<file path="src/rtl/ahb_dphase_mux.sv">
// N:1 AHB-Lite data-phase response mux with a built-in default slave.
// Zero-cycle slave-to-master path. Select is captured only while hready is high and held through waits.
module ahb_dphase_mux #(
  parameter int NUM = 6,
  parameter int DW  = 32
) (
  input  logic              HCLK,
  input  logic              HRESETn,
  input  logic [NUM-1:0]    hsel,
  input  logic              htrans_vld,
  input  logic [NUM*DW-1:0] hrdata_bus,
  input  logic [NUM-1:0]    hreadyout_bus,
  input  logic [NUM-1:0]    hresp_bus,
  output logic [DW-1:0]     hrdata,
  output logic              hready,
  output logic              hresp,
  output logic [NUM-1:0]    dsel,
  output logic              sel_err
);

  typedef enum logic [1:0] {IDLE, SLV, ERR1, ERR2} state_t;

  state_t           r_state;
  state_t           w_state_nxt;
  logic [NUM-1:0]   r_dsel;
  logic [NUM-1:0]   w_dsel_nxt;
  logic             r_sel_err;
  logic             w_sel_err_nxt;
  logic             w_hsel_zero;
  logic             w_hsel_onehot;
  logic             w_slv_rdy;
  logic             w_slv_rsp;
  logic [DW-1:0]    w_slv_data;

  assign w_hsel_zero   = (hsel == '0);
  assign w_hsel_onehot = !w_hsel_zero && ((hsel & (hsel - NUM'(1))) == '0);

  // AND-OR mux: unselected slaves are masked out so their X never reaches the master
  always_comb begin
    w_slv_rdy  = 1'b0;
    w_slv_rsp  = 1'b0;
    w_slv_data = '0;
    for (int i = 0; i < NUM; i++) begin
      w_slv_rdy  = w_slv_rdy  | (r_dsel[i] & hreadyout_bus[i]);
      w_slv_rsp  = w_slv_rsp  | (r_dsel[i] & hresp_bus[i]);
      w_slv_data = w_slv_data | ({DW{r_dsel[i]}} & hrdata_bus[i*DW +: DW]);
    end
  end

  always_comb begin
    hready = 1'b1;
    hresp  = 1'b0;
    hrdata = '0;
    case (r_state)
      SLV: begin
        hready = w_slv_rdy;
        hresp  = w_slv_rsp;
        hrdata = w_slv_data;
      end
      ERR1: begin
        hready = 1'b0;
        hresp  = 1'b1;
      end
      ERR2: hresp = 1'b1;
      default: ;
    endcase
  end

  always_comb begin
    w_state_nxt   = r_state;
    w_dsel_nxt    = r_dsel;
    w_sel_err_nxt = 1'b0;
    if (r_state == ERR1) begin
      w_state_nxt = ERR2;
    end else if (hready) begin
      if (!htrans_vld) begin
        w_state_nxt = IDLE;
        w_dsel_nxt  = '0;
      end else if (w_hsel_onehot) begin
        w_state_nxt = SLV;
        w_dsel_nxt  = hsel;
      end else begin
        // unmapped and multi-hot both go to the default slave; only multi-hot is flagged
        w_state_nxt   = ERR1;
        w_dsel_nxt    = '0;
        w_sel_err_nxt = !w_hsel_zero;
      end
    end
  end

  always_ff @(posedge HCLK or negedge HRESETn) begin
    if (!HRESETn) begin
      r_state   <= IDLE;
      r_dsel    <= '0;
      r_sel_err <= 1'b0;
    end else begin
      r_state   <= w_state_nxt;
      r_dsel    <= w_dsel_nxt;
      r_sel_err <= w_sel_err_nxt;
    end
  end

  assign dsel    = r_dsel;
  assign sel_err = r_sel_err;

endmodule

</file>
<file path="config.mk">
export PLATFORM = asap7
export DESIGN_NAME = ahb_dphase_mux
export DESIGN_NICKNAME = d
export VERILOG_FILES = /design/src/rtl/ahb_dphase_mux.sv
export SDC_FILE = /design/constraint.sdc
export NUM_CORES = 1
export LEC_CHECK = 0
export BUFFER_PORTS_ARGS = -buffer_cell BUFx2_ASAP7_75t_R
export CAP_MARGIN = 25
export CELL_PAD_IN_SITES_DETAIL_PLACEMENT = 1
export CELL_PAD_IN_SITES_GLOBAL_PLACEMENT = 2
export CORE_MARGIN = 2
export CORE_UTILIZATION = 17
export CORNER = TC
export CTS_CLUSTER_SIZE = 25
export DETAILED_ROUTE_END_ITERATION = 10
export GPL_TIMING_DRIVEN = 0
export PLACE_DENSITY = 0.85
export SYNTH_ARGS = -nofsm -noshare
export SYNTH_HDL_FRONTEND = slang
export SYNTH_SLANG_ARGS = --single-unit
</file>
<file path="constraint.sdc">
# times in ps, capacitances in fF
create_clock -name HCLK -period 290 [get_ports HCLK]
set_input_delay 14.5 -clock HCLK [delete_from_list [all_inputs] [get_ports HCLK]]
set_output_delay 14.5 -clock HCLK [all_outputs]
set_load 3 [all_outputs]
</file>
<file path="asap7_excerpts/config.mk">
# Some lines of asap7/config.mk
# A value set with ?= is a default, which the design's own settings replace.
export DONT_USE_CELLS          = *x1p*_ASAP7* *xp*_ASAP7*
export DONT_USE_CELLS          += SDF* ICG*
export IO_PLACER_H             ?= M4
export IO_PLACER_V             ?= M5
export MIN_ROUTING_LAYER       ?= M2
export MIN_CLK_ROUTING_LAYER   ?= M4
export MAX_ROUTING_LAYER       ?= M7
</file>
<file path="asap7_excerpts/tech.lef">
# Some lines of asap7/lef/asap7_tech_1x_201209.lef
LAYER M2
  TYPE ROUTING ;
  DIRECTION HORIZONTAL ;
  WIDTH 0.018 ;
  PITCH 0.045 0.036 ;
END M2
LAYER M3
  TYPE ROUTING ;
  DIRECTION VERTICAL ;
  PITCH 0.036 ;
  WIDTH 0.018 ;
END M3
LAYER M4
  TYPE ROUTING ;
  DIRECTION HORIZONTAL ;
  PITCH 0.048 ;
  WIDTH 0.024 ;
END M4
LAYER M5
  TYPE ROUTING ;
  DIRECTION VERTICAL ;
  PITCH 0.048 ;
  WIDTH 0.024 ;
END M5
LAYER M6
  TYPE ROUTING ;
  DIRECTION HORIZONTAL ;
  PITCH 0.064 ;
  WIDTH 0.032 ;
END M6
LAYER M7
  TYPE ROUTING ;
  DIRECTION VERTICAL ;
  PITCH 0.064 ;
  WIDTH 0.032 ;
  TYPE ROUTING ;
  DIRECTION VERTICAL ;
END M7
# Some lines of asap7/lef/asap7sc7p5t_28_R_1x_220121a.lef
SITE asap7sc7p5t
  CLASS CORE ;
  SIZE 0.054 BY 0.270 ;
END asap7sc7p5t
</file>
<file path="asap7_excerpts/setRC.tcl">
# Some lines of asap7/setRC.tcl
# kohm/um and fF/um, for estimates until the routed wires are extracted.
set_layer_rc -layer M2 -resistance 4.62311E-02 -capacitance 1.84542E-01
set_layer_rc -layer M3 -resistance 3.63251E-02 -capacitance 1.53955E-01
set_layer_rc -layer M4 -resistance 2.03083E-02 -capacitance 1.89434E-01
set_layer_rc -layer M5 -resistance 1.93005E-02 -capacitance 1.71593E-01
set_layer_rc -layer M6 -resistance 1.18619E-02 -capacitance 1.76146E-01
set_layer_rc -layer M7 -resistance 1.25311E-02 -capacitance 1.47030E-01
set_wire_rc -signal -resistance 3.23151E-02 -capacitance 1.73323E-01
set_wire_rc -clock -resistance 5.13971E-02 -capacitance 1.44549E-01
</file>
<file path="asap7_excerpts/cells.lib">
/* Excerpt of the cell library that the flow read, with its values unchanged. It holds, for a
   selection of cell families, the type with the most total area after synthesis of run 1. It also
   covers part of the worst setup path after synthesis of run 1. Some of that path's arcs have their
   delay table, with only the index points near the path's slews and loads. Where several tables fit
   an arc's edges, the slowest sets its delay; tables that set no delay on this path are left out.
   The other tables are samples, cut to their first index points. All files have the units and
   conditions of the first. Other cells, attributes and tables are omitted. */
/* asap7/lib/NLDM/asap7sc7p5t_AO_RVT_TT_nldm_211120.lib.gz */
library (asap7sc7p5t_AO_RVT_TT_nldm_211120) {
  delay_model : table_lookup;
  capacitive_load_unit (1,ff);
  leakage_power_unit : "1pW";
  time_unit : "1ps";
  voltage_unit : "1V";
  nom_temperature : 25;
  nom_voltage : 0.7;
  operating_conditions (PVT_0P7V_25C) {
    process : 1;
    temperature : 25;
    voltage : 0.7;
  }
  lu_table_template (delay_template_7x7_x1) {
    variable_1 : input_net_transition;
    variable_2 : total_output_net_capacitance;
  }
  power_lut_template (power_template_7x7_x1) {
    variable_1 : input_transition_time;
    variable_2 : total_output_net_capacitance;
  }
  cell (AO22x1_ASAP7_75t_R) {
    area : 0.13122;
    leakage_power () {
      value : 109.675;
    }
    pin (Y) {
      direction : output;
      function : "(A1 * A2) + (B1 * B2)";
      timing () {
        related_pin : "A1";
        timing_sense : positive_unate;
        timing_type : combinational;
        when : "(A2 * !B1 * B2)";
        cell_fall (delay_template_7x7_x1) {
          index_1 ("10, 20");
          index_2 ("0.72, 1.44, 2.88");
          values ( \
            "26.6004, 29.9114, 35.4936", \
            "29.2917, 32.5972, 38.181" \
          );
        }
      }
      internal_power () {
        related_pin : "B2";
        when : "(!A1 * !A2 * B1)";
        rise_power (power_template_7x7_x1) {
          index_1 ("5, 10");
          index_2 ("0.72, 1.44, 2.88");
          values ( \
            "0.103749, 0.108001, 0.112025", \
            "0.10092, 0.104738, 0.108852" \
          );
        }
      }
    }
    pin (A1) {
      direction : input;
      capacitance : 0.373286;
      rise_capacitance : 0.373286;
      fall_capacitance : 0.372736;
    }
    pin (A2) {
      direction : input;
      capacitance : 0.408576;
      rise_capacitance : 0.404259;
      fall_capacitance : 0.408576;
    }
    pin (B1) {
      direction : input;
      capacitance : 0.396932;
      rise_capacitance : 0.396932;
      fall_capacitance : 0.391589;
    }
    pin (B2) {
      direction : input;
      capacitance : 0.423442;
      rise_capacitance : 0.423442;
      fall_capacitance : 0.423239;
    }
  }
  cell (AO22x2_ASAP7_75t_R) {
    area : 0.1458;
    pin (Y) {
      direction : output;
      function : "(A1 * A2) + (B1 * B2)";
      timing () {
        related_pin : "A2";
        timing_sense : positive_unate;
        timing_type : combinational;
        when : "(A1 * !B1 * !B2)";
        cell_rise (delay_template_7x7_x1) {
          index_1 ("20, 40");
          index_2 ("1.44, 2.88");
          values ( \
            "27.0572, 30.7378", \
            "32.8652, 36.5797" \
          );
        }
      }
    }
    pin (A1) {
      direction : input;
      capacitance : 0.510194;
      rise_capacitance : 0.510194;
      fall_capacitance : 0.509148;
    }
    pin (A2) {
      direction : input;
      capacitance : 0.558678;
      rise_capacitance : 0.552116;
      fall_capacitance : 0.558678;
    }
    pin (B1) {
      direction : input;
      capacitance : 0.546109;
      rise_capacitance : 0.546109;
      fall_capacitance : 0.537744;
    }
    pin (B2) {
      direction : input;
      capacitance : 0.584891;
      rise_capacitance : 0.584861;
      fall_capacitance : 0.584891;
    }
  }
}
/* asap7/lib/NLDM/asap7sc7p5t_INVBUF_RVT_TT_nldm_220122.lib.gz */
library (asap7sc7p5t_INVBUF_RVT_TT_nldm_211120) {
  lu_table_template (delay_template_7x7_x1) {
    variable_1 : input_net_transition;
    variable_2 : total_output_net_capacitance;
  }
  cell (BUFx2_ASAP7_75t_R) {
    area : 0.0729;
    leakage_power () {
      value : 136.426;
    }
    pin (Y) {
      direction : output;
      function : "A";
    }
    pin (A) {
      direction : input;
      capacitance : 0.534279;
      rise_capacitance : 0.534279;
      fall_capacitance : 0.53423;
    }
  }
  cell (BUFx6f_ASAP7_75t_R) {
    area : 0.1458;
    pin (Y) {
      direction : output;
      function : "A";
      timing () {
        related_pin : "A";
        timing_sense : positive_unate;
        timing_type : combinational;
        cell_fall (delay_template_7x7_x1) {
          index_1 ("5, 10, 20, 40");
          index_2 ("2.88, 5.76, 11.52");
          values ( \
            "15.8558, 18.1043, 21.8641", \
            "17.6858, 19.9362, 23.7036", \
            "21.2604, 23.4789, 27.2467", \
            "27.2737, 29.6023, 33.501" \
          );
        }
      }
    }
    pin (A) {
      direction : input;
      capacitance : 1.20287;
      rise_capacitance : 1.20169;
      fall_capacitance : 1.20287;
    }
  }
  cell (INVx3_ASAP7_75t_R) {
    area : 0.0729;
    pin (Y) {
      direction : output;
      function : "!A";
      timing () {
        related_pin : "A";
        timing_sense : negative_unate;
        timing_type : combinational;
        cell_fall (delay_template_7x7_x1) {
          index_1 ("20, 40");
          index_2 ("2.88, 5.76");
          values ( \
            "10.9878, 14.9703", \
            "14.5221, 19.9901" \
          );
        }
      }
    }
    pin (A) {
      direction : input;
      capacitance : 1.76686;
      rise_capacitance : 1.76574;
      fall_capacitance : 1.76686;
    }
  }
}
/* asap7/lib/NLDM/asap7sc7p5t_OA_RVT_TT_nldm_211120.lib.gz */
library (asap7sc7p5t_OA_RVT_TT_nldm_211120) {
  cell (OA21x2_ASAP7_75t_R) {
    area : 0.10206;
    leakage_power () {
      value : 177.822;
    }
    pin (Y) {
      direction : output;
      function : "(A1 * B) + (A2 * B)";
    }
    pin (A1) {
      direction : input;
      capacitance : 0.554684;
      rise_capacitance : 0.547145;
      fall_capacitance : 0.554684;
    }
    pin (A2) {
      direction : input;
      capacitance : 0.584891;
      rise_capacitance : 0.583924;
      fall_capacitance : 0.584891;
    }
    pin (B) {
      direction : input;
      capacitance : 0.572654;
      rise_capacitance : 0.572654;
      fall_capacitance : 0.565111;
    }
  }
}
/* asap7/lib/NLDM/asap7sc7p5t_SEQ_RVT_TT_nldm_220123.lib */
library (asap7sc7p5t_SEQ_RVT_TT_nldm_220123) {
  lu_table_template (delay_template_7x7) {
    variable_1 : input_net_transition;
    variable_2 : total_output_net_capacitance;
  }
  power_lut_template (passive_power_template_7x1) {
    variable_1 : input_transition_time;
  }
  cell (DFFASRHQNx1_ASAP7_75t_R) {
    area : 0.37908;
    leakage_power () {
      value : 288.555;
    }
    pin (QN) {
      direction : output;
      function : "IQN";
      timing () {
        related_pin : "CLK";
        timing_sense : non_unate;
        timing_type : rising_edge;
        cell_rise (delay_template_7x7) {
          index_1 ("5, 10, 20");
          index_2 ("1.44, 2.88, 5.76");
          values ( \
            "56.4726, 65.0016, 79.1087", \
            "58.1956, 66.7304, 80.8384", \
            "61.5683, 70.0939, 84.197" \
          );
        }
      }
    }
    pin (CLK) {
      direction : input;
      capacitance : 0.462899;
      rise_capacitance : 0.462899;
      fall_capacitance : 0.461096;
      internal_power () {
        when : "(!D * !RESETN * !SETN * !QN)";
        rise_power (passive_power_template_7x1) {
          index_1 ("5, 10, 20");
          values ( \
            "0.267014, 0.264108, 0.259228" \
          );
        }
      }
    }
    pin (D) {
      direction : input;
      capacitance : 0.561679;
      rise_capacitance : 0.561679;
      fall_capacitance : 0.558755;
    }
    pin (RESETN) {
      direction : input;
      capacitance : 0.73979;
      rise_capacitance : 0.73979;
      fall_capacitance : 0.737324;
    }
    pin (SETN) {
      direction : input;
      capacitance : 1.07945;
      rise_capacitance : 1.07724;
      fall_capacitance : 1.07945;
    }
    ff (IQN,IQNN) {
      clear : "!SETN";
      clocked_on : "CLK";
      next_state : "!D";
      preset : "!RESETN";
    }
  }
}
/* asap7/lib/NLDM/asap7sc7p5t_SIMPLE_RVT_TT_nldm_211120.lib.gz */
library (asap7sc7p5t_SIMPLE_RVT_TT_nldm_211120) {
  lu_table_template (delay_template_7x7_x1) {
    variable_1 : input_net_transition;
    variable_2 : total_output_net_capacitance;
  }
  cell (NAND2x2_ASAP7_75t_R) {
    area : 0.1458;
    pin (Y) {
      direction : output;
      function : "(!A) + (!B)";
      timing () {
        related_pin : "A";
        timing_sense : negative_unate;
        timing_type : combinational;
        cell_rise (delay_template_7x7_x1) {
          index_1 ("5, 10, 20");
          index_2 ("1.44, 2.88, 5.76, 11.52");
          values ( \
            "10.308, 13.3441, 19.0595, 30.568", \
            "12.0015, 14.9962, 20.89, 32.3737", \
            "15.6461, 18.69, 24.5359, 36.0475" \
          );
        }
      }
    }
    pin (A) {
      direction : input;
      capacitance : 1.92205;
      rise_capacitance : 1.92205;
      fall_capacitance : 1.84754;
    }
    pin (B) {
      direction : input;
      capacitance : 2.03952;
      rise_capacitance : 2.03814;
      fall_capacitance : 2.03952;
    }
  }
  cell (OR5x1_ASAP7_75t_R) {
    area : 0.11664;
    pin (Y) {
      direction : output;
      function : "(A) + (B) + (C) + (D) + (E)";
      timing () {
        related_pin : "E";
        timing_sense : positive_unate;
        timing_type : combinational;
        cell_fall (delay_template_7x7_x1) {
          index_1 ("5, 10");
          index_2 ("0.72, 1.44, 2.88");
          values ( \
            "45.4282, 49.9858, 57.2298", \
            "46.5301, 51.051, 58.3369" \
          );
        }
      }
    }
    pin (A) {
      direction : input;
      capacitance : 0.516661;
      rise_capacitance : 0.516661;
      fall_capacitance : 0.515297;
    }
    pin (B) {
      direction : input;
      capacitance : 0.469667;
      rise_capacitance : 0.458156;
      fall_capacitance : 0.469667;
    }
    pin (C) {
      direction : input;
      capacitance : 0.468006;
      rise_capacitance : 0.456165;
      fall_capacitance : 0.468006;
    }
    pin (D) {
      direction : input;
      capacitance : 0.468636;
      rise_capacitance : 0.457041;
      fall_capacitance : 0.468636;
    }
    pin (E) {
      direction : input;
      capacitance : 0.505944;
      rise_capacitance : 0.493509;
      fall_capacitance : 0.505944;
    }
  }
}
</file>
After elaboration in Yosys (flattened, before gate mapping) --
Cells that the tools add are included.
Storage, ports and cells: word-level logic and storage cells 62, output and inout bits 41, input port bits 213, bits in registers 9
Operators by class: equality and inequality tests 3, bitwise operators 35, multiplexer cells 13, $add $sub $neg 1, reductions and logical operators 7
Operators by type and width (count):
- 32-bit bitwise AND | 6
- 32-bit bitwise OR | 5
- 32-bit two-way mux | 1
- 1-bit bitwise AND | 12
- 6-bit zero test | 2
- 6-bit two-way mux | 2
- 1-bit bitwise OR | 10
- 2-bit two-way mux | 4
- 6-bit bitwise AND | 1
- 6-bit by 1-bit subtractor with 6-bit output (second input constant) | 1
- 2-bit == test (second input constant) | 2
- 1-bit two-way mux | 4
- 1-bit case mux with 2 select lines | 2
- 2-bit by 1-bit == test with 1-bit output (second input constant) | 1
- 2-bit AND reduction | 1
- 2-bit nonzero test | 1
- 2-bit OR reduction | 1
- 1-bit logical AND | 1
- 1-bit zero test | 1
- 1-bit inverter | 1

Logic depth before layout (Yosys ltp) --
Gate-level depths: netlist of run 1.
word-level depth 9, gate-level depth with buffers 6, depth with buffers taken out 5

Worst setup path after synthesis of run 1 --
No wires, ideal clock.
kind register -> register, start point register r_dsel[5] (netlist: dsel[5]), end point register r_dsel[1] (netlist: dsel[1]), library setup time 18.9 ps, data arrival time 220.9 ps, clock period less this slack 239.8 ps, buffers on the path 1, required time 271.1 ps, cell stages (with the launch flop) 7, path slack 50.2 ps, path through DFFASRHQNx1 INVx3 AO22x1 OR5x1 BUFx6f NAND2x2 AO22x2
On the way: cells in the longest elaborated chain, start to end 4
Ends and longest elaborated chain:
- start: declaration | RTL line 25 | logic [NUM-1:0] r_dsel;
- start signal: assignment | RTL line 98 | r_dsel <= w_dsel_nxt;
- 1-bit bitwise AND | RTL line 44 | w_slv_rdy = w_slv_rdy | (r_dsel[i] & hreadyout_bus[i]);
- 1-bit bitwise OR | RTL line 44
- 1-bit case mux with 2 select lines | RTL line 54 | case (r_state)
- 2-bit AND reduction (no source line)
Every way passes these cells. A chain may end at the register's enable or synchronous reset.

Final worst setup path of run 1 --
start point register r_dsel[4] (netlist: dsel[4]), end point output hresp
On the way: cells in the longest elaborated chain, start to end 4
Ends and longest elaborated chain:
- 1-bit bitwise AND | RTL line 45 | w_slv_rsp = w_slv_rsp | (r_dsel[i] & hresp_bus[i]);
- 1-bit bitwise OR (2 in series) | RTL line 45
- 1-bit case mux with 2 select lines | RTL line 54
- end: declaration | RTL line 16 | output logic hresp,
Every way passes these cells.

Use of the excerpt's cells after synthesis of run 1 --
Instances and area:
- AO22x1 | count 68, area of all instances 8.923 um2
- DFFASRHQNx1 | count 9, area of all instances 3.412 um2
- OA21x2 | count 33, area of all instances 3.368 um2
- BUFx2 | count 21, area of all instances 1.531 um2
- AO22x2 | count 4, area of all instances 0.583 um2
- BUFx6f | count 1, area of all instances 0.146 um2
- NAND2x2 | count 1, area of all instances 0.146 um2
- OR5x1 | count 1, area of all instances 0.117 um2
- INVx3 | count 1, area of all instances 0.073 um2
- types not in the excerpt (19) | count 73, area of all instances 8.369 um2
- all cells | count 212, area of all instances 26.667 um2

Worst setup path after synthesis of run 1, arc by arc --
No wires, ideal clock.
Start of the path: kind register -> register, launch clock arrival 0.0 ps
Arc by arc:
- DFFASRHQNx1 | pins CLK to QN, edge in and out rise to rise, input slew 0.0 ps, fanout 1, load capacitance 1.77 fF, cell delay 56.7 ps
- INVx3 | pins A to Y, edge in and out rise to fall, input slew 29.3 ps, fanout 9, load capacitance 4.27 fF, cell delay 14.9 ps
- AO22x1 | pins A1 to Y, edge in and out fall to fall, input slew 16.4 ps, fanout 1, load capacitance 0.51 fF, cell delay 27.3 ps
- OR5x1 | pins E to Y, edge in and out fall to fall, input slew 9.9 ps, fanout 1, load capacitance 1.20 fF, cell delay 49.5 ps
- BUFx6f | pins A to Y, edge in and out fall to fall, input slew 20.0 ps, fanout 8, load capacitance 5.33 fF, cell delay 23.1 ps
- NAND2x2 | pins A to Y, edge in and out fall to rise, input slew 10.9 ps, fanout 9, load capacitance 5.43 fF, cell delay 20.5 ps
- AO22x2 | pins A2 to Y, edge in and out rise to rise, input slew 33.6 ps, fanout 1, load capacitance 0.56 fF, cell delay 28.8 ps
End of the path: data arrival time 220.9 ps, required time 271.1 ps, path slack 50.2 ps

==> impl_results.md, run 1 <==
- Status: finished, violations left
- Failing checks: negative setup slack
- Max Buffers Root-to-Sink: 2
- Power per cell area: 2190 nW/um2
- R2R Setup Slk: approximately 32 ps
- Vias in the first global route: 3981
- Mapped Area: around 27 um2
- Clock Latency Late Sink: between 40 and 50 ps
- Core area: ~150 um2
- Final Worst Setup Slack: -1.62 ps
- Cell count after synthesis: about 210
- DP Area: 48.1 um2
- Final worst path period need: ~290 ps
- Initial DRC count: about 110
- DR DRC count: 0
- Max-Cap Viols: 0
- Hold path depth: 3
- Fill cells: about 960
- Finished Cell Area: 50.2 um2
- # IOs: 254
- Die Ht: 16.5 um
- Hold Path Sink: dsel[1]
- Clock slew seen by the registers of the worst setup and hold paths: 13 ps
- Share of the synthesized area in the top cell type: between 30% and 40%
- Routability congestion estimate: 0.571
- Setup violators final: 1
- Crit-path max FO: 8
- FF-to-FF End: dsel[4]
- Warnings, synthesis: 1
- DRT Wirelength: 1.84 mm
- Share of cells above drive strength 1: just over 70%
- Leakage: between 0.05 and 0.06 uW
- 1st-pass router iterations: 4
- Antenna-violating nets left: 0
- Clk sinks: 9
- Die Area: between 200 and 300 um2
- Reg2Reg Depth: 6
- Final Power: 110 uW
- Arr. time, crit path: around 280 ps
- Post-Syn Area per Cell: roughly 0.13 um2
- GRT Util Overall: 7.55%
- Critical path launch point type: flop
- Fmax: around 3400 MHz
- Clock root buffer: BUFx4
- Top cells by area, synth: AO22x1 33%, AO221x1 19%, DFFASRHQNx1 13%
- Largest net degree at the start of global routing: 11
- Nets@finish: between 700 and 800
- Reg2reg start: dsel[4]
- Setup WS pre-CTS: ~32 ps
- Global-route wire length before repair: between 2 and 2.5 mm
- Kind of critical path: flop to primary output
- DP HPWL: about 1.6 mm
- Chip width: roughly 17 um
- Layout area overhead: 88.4%
- Initial core utilization: approximately 18%
- Site Rows: 45
- Netlist cell types: 28
- Most frequent cells in the layout: 263 x BUFx2, 68 x AO22x1, 34 x AO221x1
- IR drop worst, VDD: between 0.001 and 0.0015 V
- Final Util: 33.3%
- Min-Delay Path Class: primary input to flop
- Cell taking the most area after synthesis: AO22x1
- CTS tree: built
- Worst Hold Launch: hsel[1]
- Inserted Diodes: 0
- TritonCTS Buffers: 3
- Most common cell after layout, fill and taps aside: BUFx2
- Vias/cell: just under 7
- DR WL/cell: 3.16 um
- Hold WS: a little under 5 ps
- Worst Clk Skew: around 1.6 ps
- Routed vias: just under 4000
- Required @ worst endpoint: approximately 280 ps
- Slew headroom: around 81%
- Setup crit end kind: primary output
- Worst-Margin Slew: ~60 ps
- H-tree Lvls: 1
- Final period utilization: 101%
- Fin. Hold Viols: 0
- Register area share after synthesis: 12.8%
- GRT overflow: 0
- RSZ-0062 raised after global routing: yes
- Flops & latches, synth: 9
- Final Max Tran Viols: 0
- Port-buffer cells: 253
## worst max-delay path: stages, from the launching register on
cell	delay [ps]
DFFASRHQNx1	58
INVx2	18
BUFx3	23
AO22x1	24
AO221x1	31
AO221x1	32
AO21x1	22
BUFx3	22
## kinds of logic (layout without fill, tap and decap cells)
logic type | after synthesis | count (layout) | synth area share (%)
AO/OA/AOI/OAI | 147 | 147 | 70.7
flip-flops | 9 | 9 | 12.8
AND/OR/NAND/NOR | 18 | 18 | 6.72
buffers and inverters | 36 | 308 | 8.97
XOR/XNOR | 1 | 1 | 0.601
other | 1 | 9 | 0.164
## final cells by class
type,instances,area [um2],share of cell area (%)
tie cells,9,0.394,0.784
inverters,14,0.729,1.45
well taps,90,2.62,5.22
multi-input cells,166,20.8,41.5
plain buffers,21,1.88,3.74
clock buffers,4,0.379,0.755
repair buffers,269,20.0,39.8
flip-flops and latches,9,3.41,6.79
## report_power, final
part	internal [uW]	switching [uW]	total, uW
Sequential	21.0	0	21.0
Clock	21.8	12.2	34.0
Combinational	39.7	15.4	55.1
Total	82.5	27.5	110
## Yosys cell counts (all sizes together)
master / number
AO221: 34
NAND2: 2
AND5: 2
NOR2: 2
BUF: 22
OAI21: 1
OR2: 2
NOR3: 1
AND3: 7
DFFASRHQN: 9
AO21: 3
OA31: 1
XOR2: 1
AND2: 1
AO22: 72
TIEHI: 1
OA211: 1
AO32: 1
INV: 14
AOI211: 1
OA21: 33
OR5: 1
## worst max-delay path by stage
stage	endpoint	start	depth (start not counted)	slack, ps
after CTS	hrdata[7]	dsel[2]	7	-4
after global placement	hready	dsel[5]	7	29
after detailed placement	hready	dsel[5]	7	32
after floorplan	dsel[1]	dsel[5]	6	50
final	hresp	dsel[4]	7	-2
after global routing	hresp	dsel[4]	7	-9
## routing by layer
| layer | global-route usage, % | vias up | wire length, um |
|---|---|---|---|
| M7 | 0 | - | 0 |
| M2 | 14.5 | 1945 | 611 |
| M6 | 0 | 0 | 0 |
| M1 | - | 1458 | - |
| M5 | 4.75 | 0 | 229 |
| M4 | 4.88 | 142 | 304 |
| M3 | 13.3 | 387 | 691 |
## timing repair
item	CTS	global route
hold buffers	4	0
endpoints found under the setup margin	23	30
endpoints found under the hold margin	10	0
gates resized for setup	4	21
pin swaps	1	3
setup buffers	12	0
## metrics by stage
stage,setup TNS (ps),instances
6_report,-1.62,582
5_1_grt,-21.5,582
4_1_cts,-54.4,583
3_5_place_dp,0,563
3_3_place_gp,0,563
2_1_floorplan,0,220
## registers in the layout (all words and copies together), names as in the netlist
signal,count
r_state,2
dsel,6
sel_err,1
Note: power is estimated with default switching activity, not from simulation.
==> inputs of run 2 (changes only) <==
CORE_UTILIZATION = 19   (was 17)
PLACE_DENSITY = 0.93   (was 0.85)
clock period = 360 ps   (was 290 ps; I/O delays follow)
==> run 2 against run 1 <==
Compared with the run above:
- the flow now finishes without violations
- cell count shrank 2.9%
- sequential share of layout area grew 0.24 points
- worst setup slack gained 47 ps
- total power shrank 20%
- clock power shrank 19%
==> impl_results.md, run 2 (synthesized netlist as in run 1, its figures left out) <==
- Most used cell, CP: BUFx2
- IR drop worst, VDD: 0.000613 V
- TritonCTS Buffers: 3
- Routability congestion estimate: 0.583
- Share of cells above drive strength 1: a little over two thirds
- Setup violators final: 0
- Clock Latency Late Sink: ~47 ps
- Clk sinks: 9
- Max Buffers Root-to-Sink: 2
- Final worst path period need: around 310 ps
- DR DRC count: 0
- Crit-path max FO: 10
- Worst-Margin Slew: 62.0 ps
- DP HPWL: between 1.5 and 2 mm
- CP max-delay cell: DFFASRHQNx1
- Site Rows: 43
- Largest net degree at the start of global routing: 11
- GRT Util Overall: under 10%
- CP cell instances: INVx2 > BUFx2 > BUFx2 > AO22x1 > OA21x2 > BUFx2
- Clock root buffer: BUFx4
- Status: finished, final reports clean
- H-tree Lvls: 1
- Vias in the first global route: between 3000 and 4000
- R2R Setup Slk: between 100 and 150 ps
- Die Ht: 15.8 um
- Nets@finish: 693
- Core area: approximately 140 um2
- 1st-pass router iterations: 3
- Initial DRC count: 71
- Inserted Diodes: 0
- Die Area: ~250 um2
- Max FFs per register: 6
- Final Max Tran Viols: 0
- Arr. time, crit path: between 200 and 300 ps
- Final period utilization: just under 90%
- Leakage: a little under 0.05 uW
- Critical path launch point type: flop
- Min-Delay Path Class: primary input to flop
- TNS Setup: 0 ps
- RSZ-0062 raised after global routing: no
- Max-Cap Viols: 0
- Kind of critical path: flop to primary output
- Worst Path Buf+Inv: 4
- Chip width: ~16 um
- # IOs: about 250
- DR WL/cell: approximately 3.2 um
- Worst path max stage delay: 60 ps
- Required @ worst endpoint: roughly 340 ps
- Fin. Hold Viols: 0
- Vias/cell: ~6.9
- Setup crit end kind: primary output
- Slew headroom: 80.6%
- Global-route wire length before repair: 2.45 mm
- DRT Wirelength: about 1.8 mm
- Top delay family on crit path: buffers and inverters
- Worst Clk Skew: between 1 and 1.5 ps
- GRT overflow: 0
- CTS tree: built
- Most common cell after layout, fill and taps aside: BUFx2
- Port-buffer cells: 253
- Clock slew seen by the registers of the worst setup and hold paths: approximately 14 ps
- Fmax: 3180 MHz
- Routed vias: 3889
- Hold WS: 1.31 ps
- Power per cell area: approximately 1800 nW/um2
- Initial core utilization: between 10% and 20%
- Most frequent cells in the layout: 277 x BUFx2, 68 x AO22x1, 34 x AO221x1
- Layout area overhead: 81.8%
- Antenna-violating nets left: 0
==> run 2: cell types whose count changed in the layout (fill, tap and decap cells not counted) <==
cell / delta
BUFx4f: -1
BUFx6f: -4
INVx1: +1
BUFx3: -22
BUFx2: +14
INVx2: -1
==> run 2: path summary, 6_finish.rpt <==
kind / depth (start not counted) / from / endpoint
max in group asynchronous: 3 / HRESETn / dsel[2]
min: 2 / htrans_vld / r_state[1]
max reg2reg: 6 / dsel[5] / dsel[4]
min reg2reg: 1 / r_state[0] / r_state[1]
min in group asynchronous: 3 / HRESETn / dsel[0]
max: 6 / dsel[1] / hrdata[12]
==> run 2: layer usage <==
metal | vias up | wire length, um | global-route usage, %
M7 | - | 0 | 0
M6 | 0 | 0 | 0
M5 | 0 | 251 | 5.71
M4 | 143 | 266 | 4.84
M3 | 347 | 661 | 13.7
M2 | 1967 | 620 | 15.7
M1 | 1432 | - | -
==> run 2: timing repair <==
item / in CTS / in global routing
hold buffers: 2 / 0
endpoints found under the hold margin: 9 / 0
resized for setup: 0 / 0
setup buffers: 0 / 0
==> run 2: cell type report <==
class / count / area [um2]
fill: 908 / 88.2
multi-input combinational: 166 / 20.8
timing repair buffer: 255 / 18.6
sequential: 9 / 3.41
tap: 86 / 2.51
buffer: 22 / 1.68
inverter: 14 / 0.714
tie: 9 / 0.394
clock buffer: 4 / 0.379
==> run 2: power by group <==
| part | leakage [uW] | switching (uW) | internal, uW |
|---|---|---|---|
| Sequential | 0.00133 | 0 | 16.9 |
| Clock | 0.000426 | 9.93 | 17.6 |
| Combinational | 0.0464 | 12.3 | 31.7 |
| Total | 0.0482 | 22.2 | 66.2 |
==> run 2: through the flow <==
step / instances / total power, uW / setup WS [ps] / utilization, % / instance area, um2
floorplan: 220 / 20.7 / 120 / - / 27.0
global placement: 559 / 60.0 / 97.3 / 35.1 / 48.0
detailed placement: 559 / 60.8 / 96.2 / 35.1 / 48.0
CTS: 565 / 88.8 / 44.2 / 35.5 / 48.5
global route: 565 / 91.5 / 34.4 / 35.5 / 48.5
finish: 565 / 88.5 / 45.6 / 35.5 / 48.5
==> inputs of run 3 (changes only) <==
ABC_AREA = 1   (was not set)
CORE_UTILIZATION = 21   (was 19)
CTS_BUF_LIST = BUFx2_ASAP7_75t_R BUFx4_ASAP7_75t_R BUFx8_ASAP7_75t_R   (was not set)
PLACE_DENSITY = 0.92   (was 0.93)
==> run 3 against run 2 <==
Compared with the run above:
- synthesized cell count increased by 17%
- clock-buffer cell count shrank 1
- sequential share of layout area down 0.69 points
- largest cell class unchanged
- largest power group unchanged
==> impl_results.md, run 3 <==
- FFs w/ async S/R, synth: 100%
- Multi-input logic area: around 26 um2
- Max FFs per register: 6
- Warnings, synthesis: 1
- Most common cell after layout, fill and taps aside: BUFx2
- Port-buffer cells: 253
- Layout area overhead: 69.4%
- Critical path launch point type: flop
- GRT Util Overall: 7.68%
- Worst-Margin Slew: between 80 and 90 ps
- Vias in the first global route: around 4200
- Most frequent cell after synthesis: AOI21x1
- Fill cells: slightly below 1000
- Crit-path max FO: 8
- Share of cells above drive strength 1: ~55%
- Register area share after synthesis: 10.8%
- FF/Latch Area: around 3.4 um2
- Fmax: about 3100 MHz
- Net Sw Power: approximately 450 uW
- Nets@finish: between 700 and 800
- Fin. Hold Viols: 0
- Post-cts sizing count: 0
- Max-Cap Viols: 0
- DP HPWL: about 1.6 mm
- Most frequent cells in the layout: 278 x BUFx2, 40 x AOI21x1, 35 x AO22x1
- M2 Use GR: approximately 14%
- Top cells by area, synth: AOI221x1 21%, AOI22x1 16%, AOI21x1 15%
- Slew headroom: 73.1%
- Gate power share: around 88%
- Initial DRC count: 85
- TNS Setup: 0 ps
- Final Max Tran Viols: 0
- Final period utilization: approximately nine tenths
- Largest net degree at the start of global routing: 11
- Die Ht: about 16 um
- Chip width: between 15 and 20 um
- Setup violators final: 0
- DR DRC count: 0
- CTS tree: built
- Commonest cells in the netlist: 40 x AOI21x1, 35 x AO22x1, 34 x AOI22x1
- Final Power: roughly 750 uW
- M4 Track Usage GR: roughly 4.6%
- Inserted Diodes: 0
- Flops & latches, synth: 9
- IR drop worst, VDD: 0.00238 V
- Switching Share: 59.3%
- Cell taking the most area after synthesis: AOI221x1
- Core area: between 100 and 150 um2
- Most used routing layer in global routing: M2
- Vias/cell: between 6 and 7
- GRT overflow: 0
- Site Rows: 44
- Netlist cell types: 18
- Status: finished, final reports clean
- Clock root buffer: BUFx4
- # IOs: about 250
- Max Buffers Root-to-Sink: 2
- Global-route wire length before repair: about 2.5 mm
- Routability congestion estimate: 0.617
- Final worst path period need: 326 ps
- Clock slew seen by the registers of the worst setup and hold paths: between 15 and 20 ps
- Setup crit end kind: primary output
- Initial core utilization: 21.9%
- Die Area: roughly 270 um2
- CP cell instances: INVx1 > NAND2x1 > NAND3x1 > OAI21x1 > INVx1 > BUFx2
- Share of the synthesized area in the top cell type: roughly a fifth
- # Post-CTS Setup Buffers: 0
- Worst Clk Skew: about 2.1 ps
- 1st-pass router iterations: 4
- DR WL/cell: around 2.9 um
- Final Util: 37.1%
- Leakage: 0.0397 uW
- Clk sinks: 9
- Clock share of power: between 3 and 4%
- Min-Delay Path Class: primary input to flop
- Sequential share of power: around 8.4%
- TritonCTS Buffers: 3
- Clock Latency Late Sink: between 40 and 50 ps
- Post-Syn Area per Cell: between 0.1 and 0.15 um2
- Antenna-violating nets left: 0
- Most used cell, CP: INVx1
- Mapped Area: between 30 and 40 um2
- Worst path max stage delay: approximately 65 ps
- RSZ-0062 raised after global routing: no
- Cell count after synthesis: approximately 250
- Routing usage on M3: 12.4%
- Power per cell area: 14000 nW/um2
- DRT Wirelength: ~1.8 mm
- Required @ worst endpoint: between 300 and 400 ps
- Pint: approximately 310 uW
- H-tree Lvls: 1
- Routed vias: 4133
- Arr. time, crit path: 308 ps
- Kind of critical path: flop to primary output
- CP max-delay cell: DFFASRHQNx1
- Dominant synthesized flop cell: DFFASRHQNx1
==> run 3: changes by cell type in the layout (fill, tap and decap cells not counted), sizes merged, moves of 7 or more <==
cell	previous run	this run
NAND2	2	14
AO221	34	0
OA21	33	0
AOI21	0	40
AOI221	0	32
NOR2	2	30
AO22	72	35
AOI22	0	34
AND3	7	0
INV	14	23
==> run 3: worst max-delay path: cells and delay by family (launching register included) <==
kind	cells	cell delay, ps
buf+inv	3	103
flops	1	65
compound gates	1	35
simple gates	2	53
==> run 3: metal layers <==
| layer | routed length, um | share of wire, % | vias up |
|---|---|---|---|
| M1 | - | - | 1507 |
| M7 | 0 | 0 | - |
| M2 | 537 | 30 | 2045 |
| M4 | 253 | 14 | 200 |
| M6 | 0 | 0 | 0 |
| M3 | 636 | 36 | 379 |
| M5 | 346 | 20 | 2 |
==> run 3: worst paths after layout <==
path	from	endpoint	slack, ps	depth (start not counted)
setup / recovery	dsel[4]	hready	34	6
hold / removal	htrans_vld	r_state[1]	12	4
setup reg to reg	dsel[4]	dsel[1]	68	6
hold reg to reg	dsel[5]	dsel[5]	76	3
max in group asynchronous	HRESETn	dsel[3]	331	4
min in group asynchronous	HRESETn	dsel[2]	15	4
==> run 3: cells by family (layout without fill, tap and decap cells) <==
family | after synthesis | after routing | share of synthesized area [%]
AOI/OAI and AO/OA | 145 | 145 | 66.8
adders and majority gates | 1 | 1 | 0.414
buffers and inverters | 43 | 304 | 7.86
DFF | 9 | 9 | 10.8
other | 1 | 9 | 0.138
and+or+nand+nor | 48 | 48 | 14.1
==> run 3: through the flow <==
step	setup WS, ps	area [um2]	hold slack, ps	std cells
6_report	33.9	53.7	12.0	604
5_1_grt	15.8	53.7	13.1	604
4_1_cts	30.2	53.7	12.1	604
3_5_place_dp	63.9	53.1	20.0	596
3_3_place_gp	66.0	53.1	20.2	596
2_1_floorplan	92.1	32.1	-3.16	255
==> run 3: cell type report <==
type | count | share of cell area (%)
repair buffers | 257 | 34.9
clock buffers | 3 | 0.570
clock inverters | 1 | 0.109
plain buffers | 21 | 2.85
tie cells | 9 | 0.733
well taps | 88 | 4.77
multi-input cells | 194 | 48.0
inverters | 22 | 1.79
flip-flops and latches | 9 | 6.35
==> run 3: repair_timing <==
action                     4_1_cts  5_1_grt
setup endpoints to repair        0        0
hold endpoints to repair        11        0
hold buffers                     4        0
==> run 3: power by group through the flow <==
stage                     Clock [uW]  Sequential, uW  Combinational [uW]
after global placement             0            63.8                 663
after global routing            28.0            64.8                 705
after CTS                       27.1            63.5                 673
final                           26.7            63.2                 665
after detailed placement           0            64.3                 671
after floorplan                    0            62.9                 494
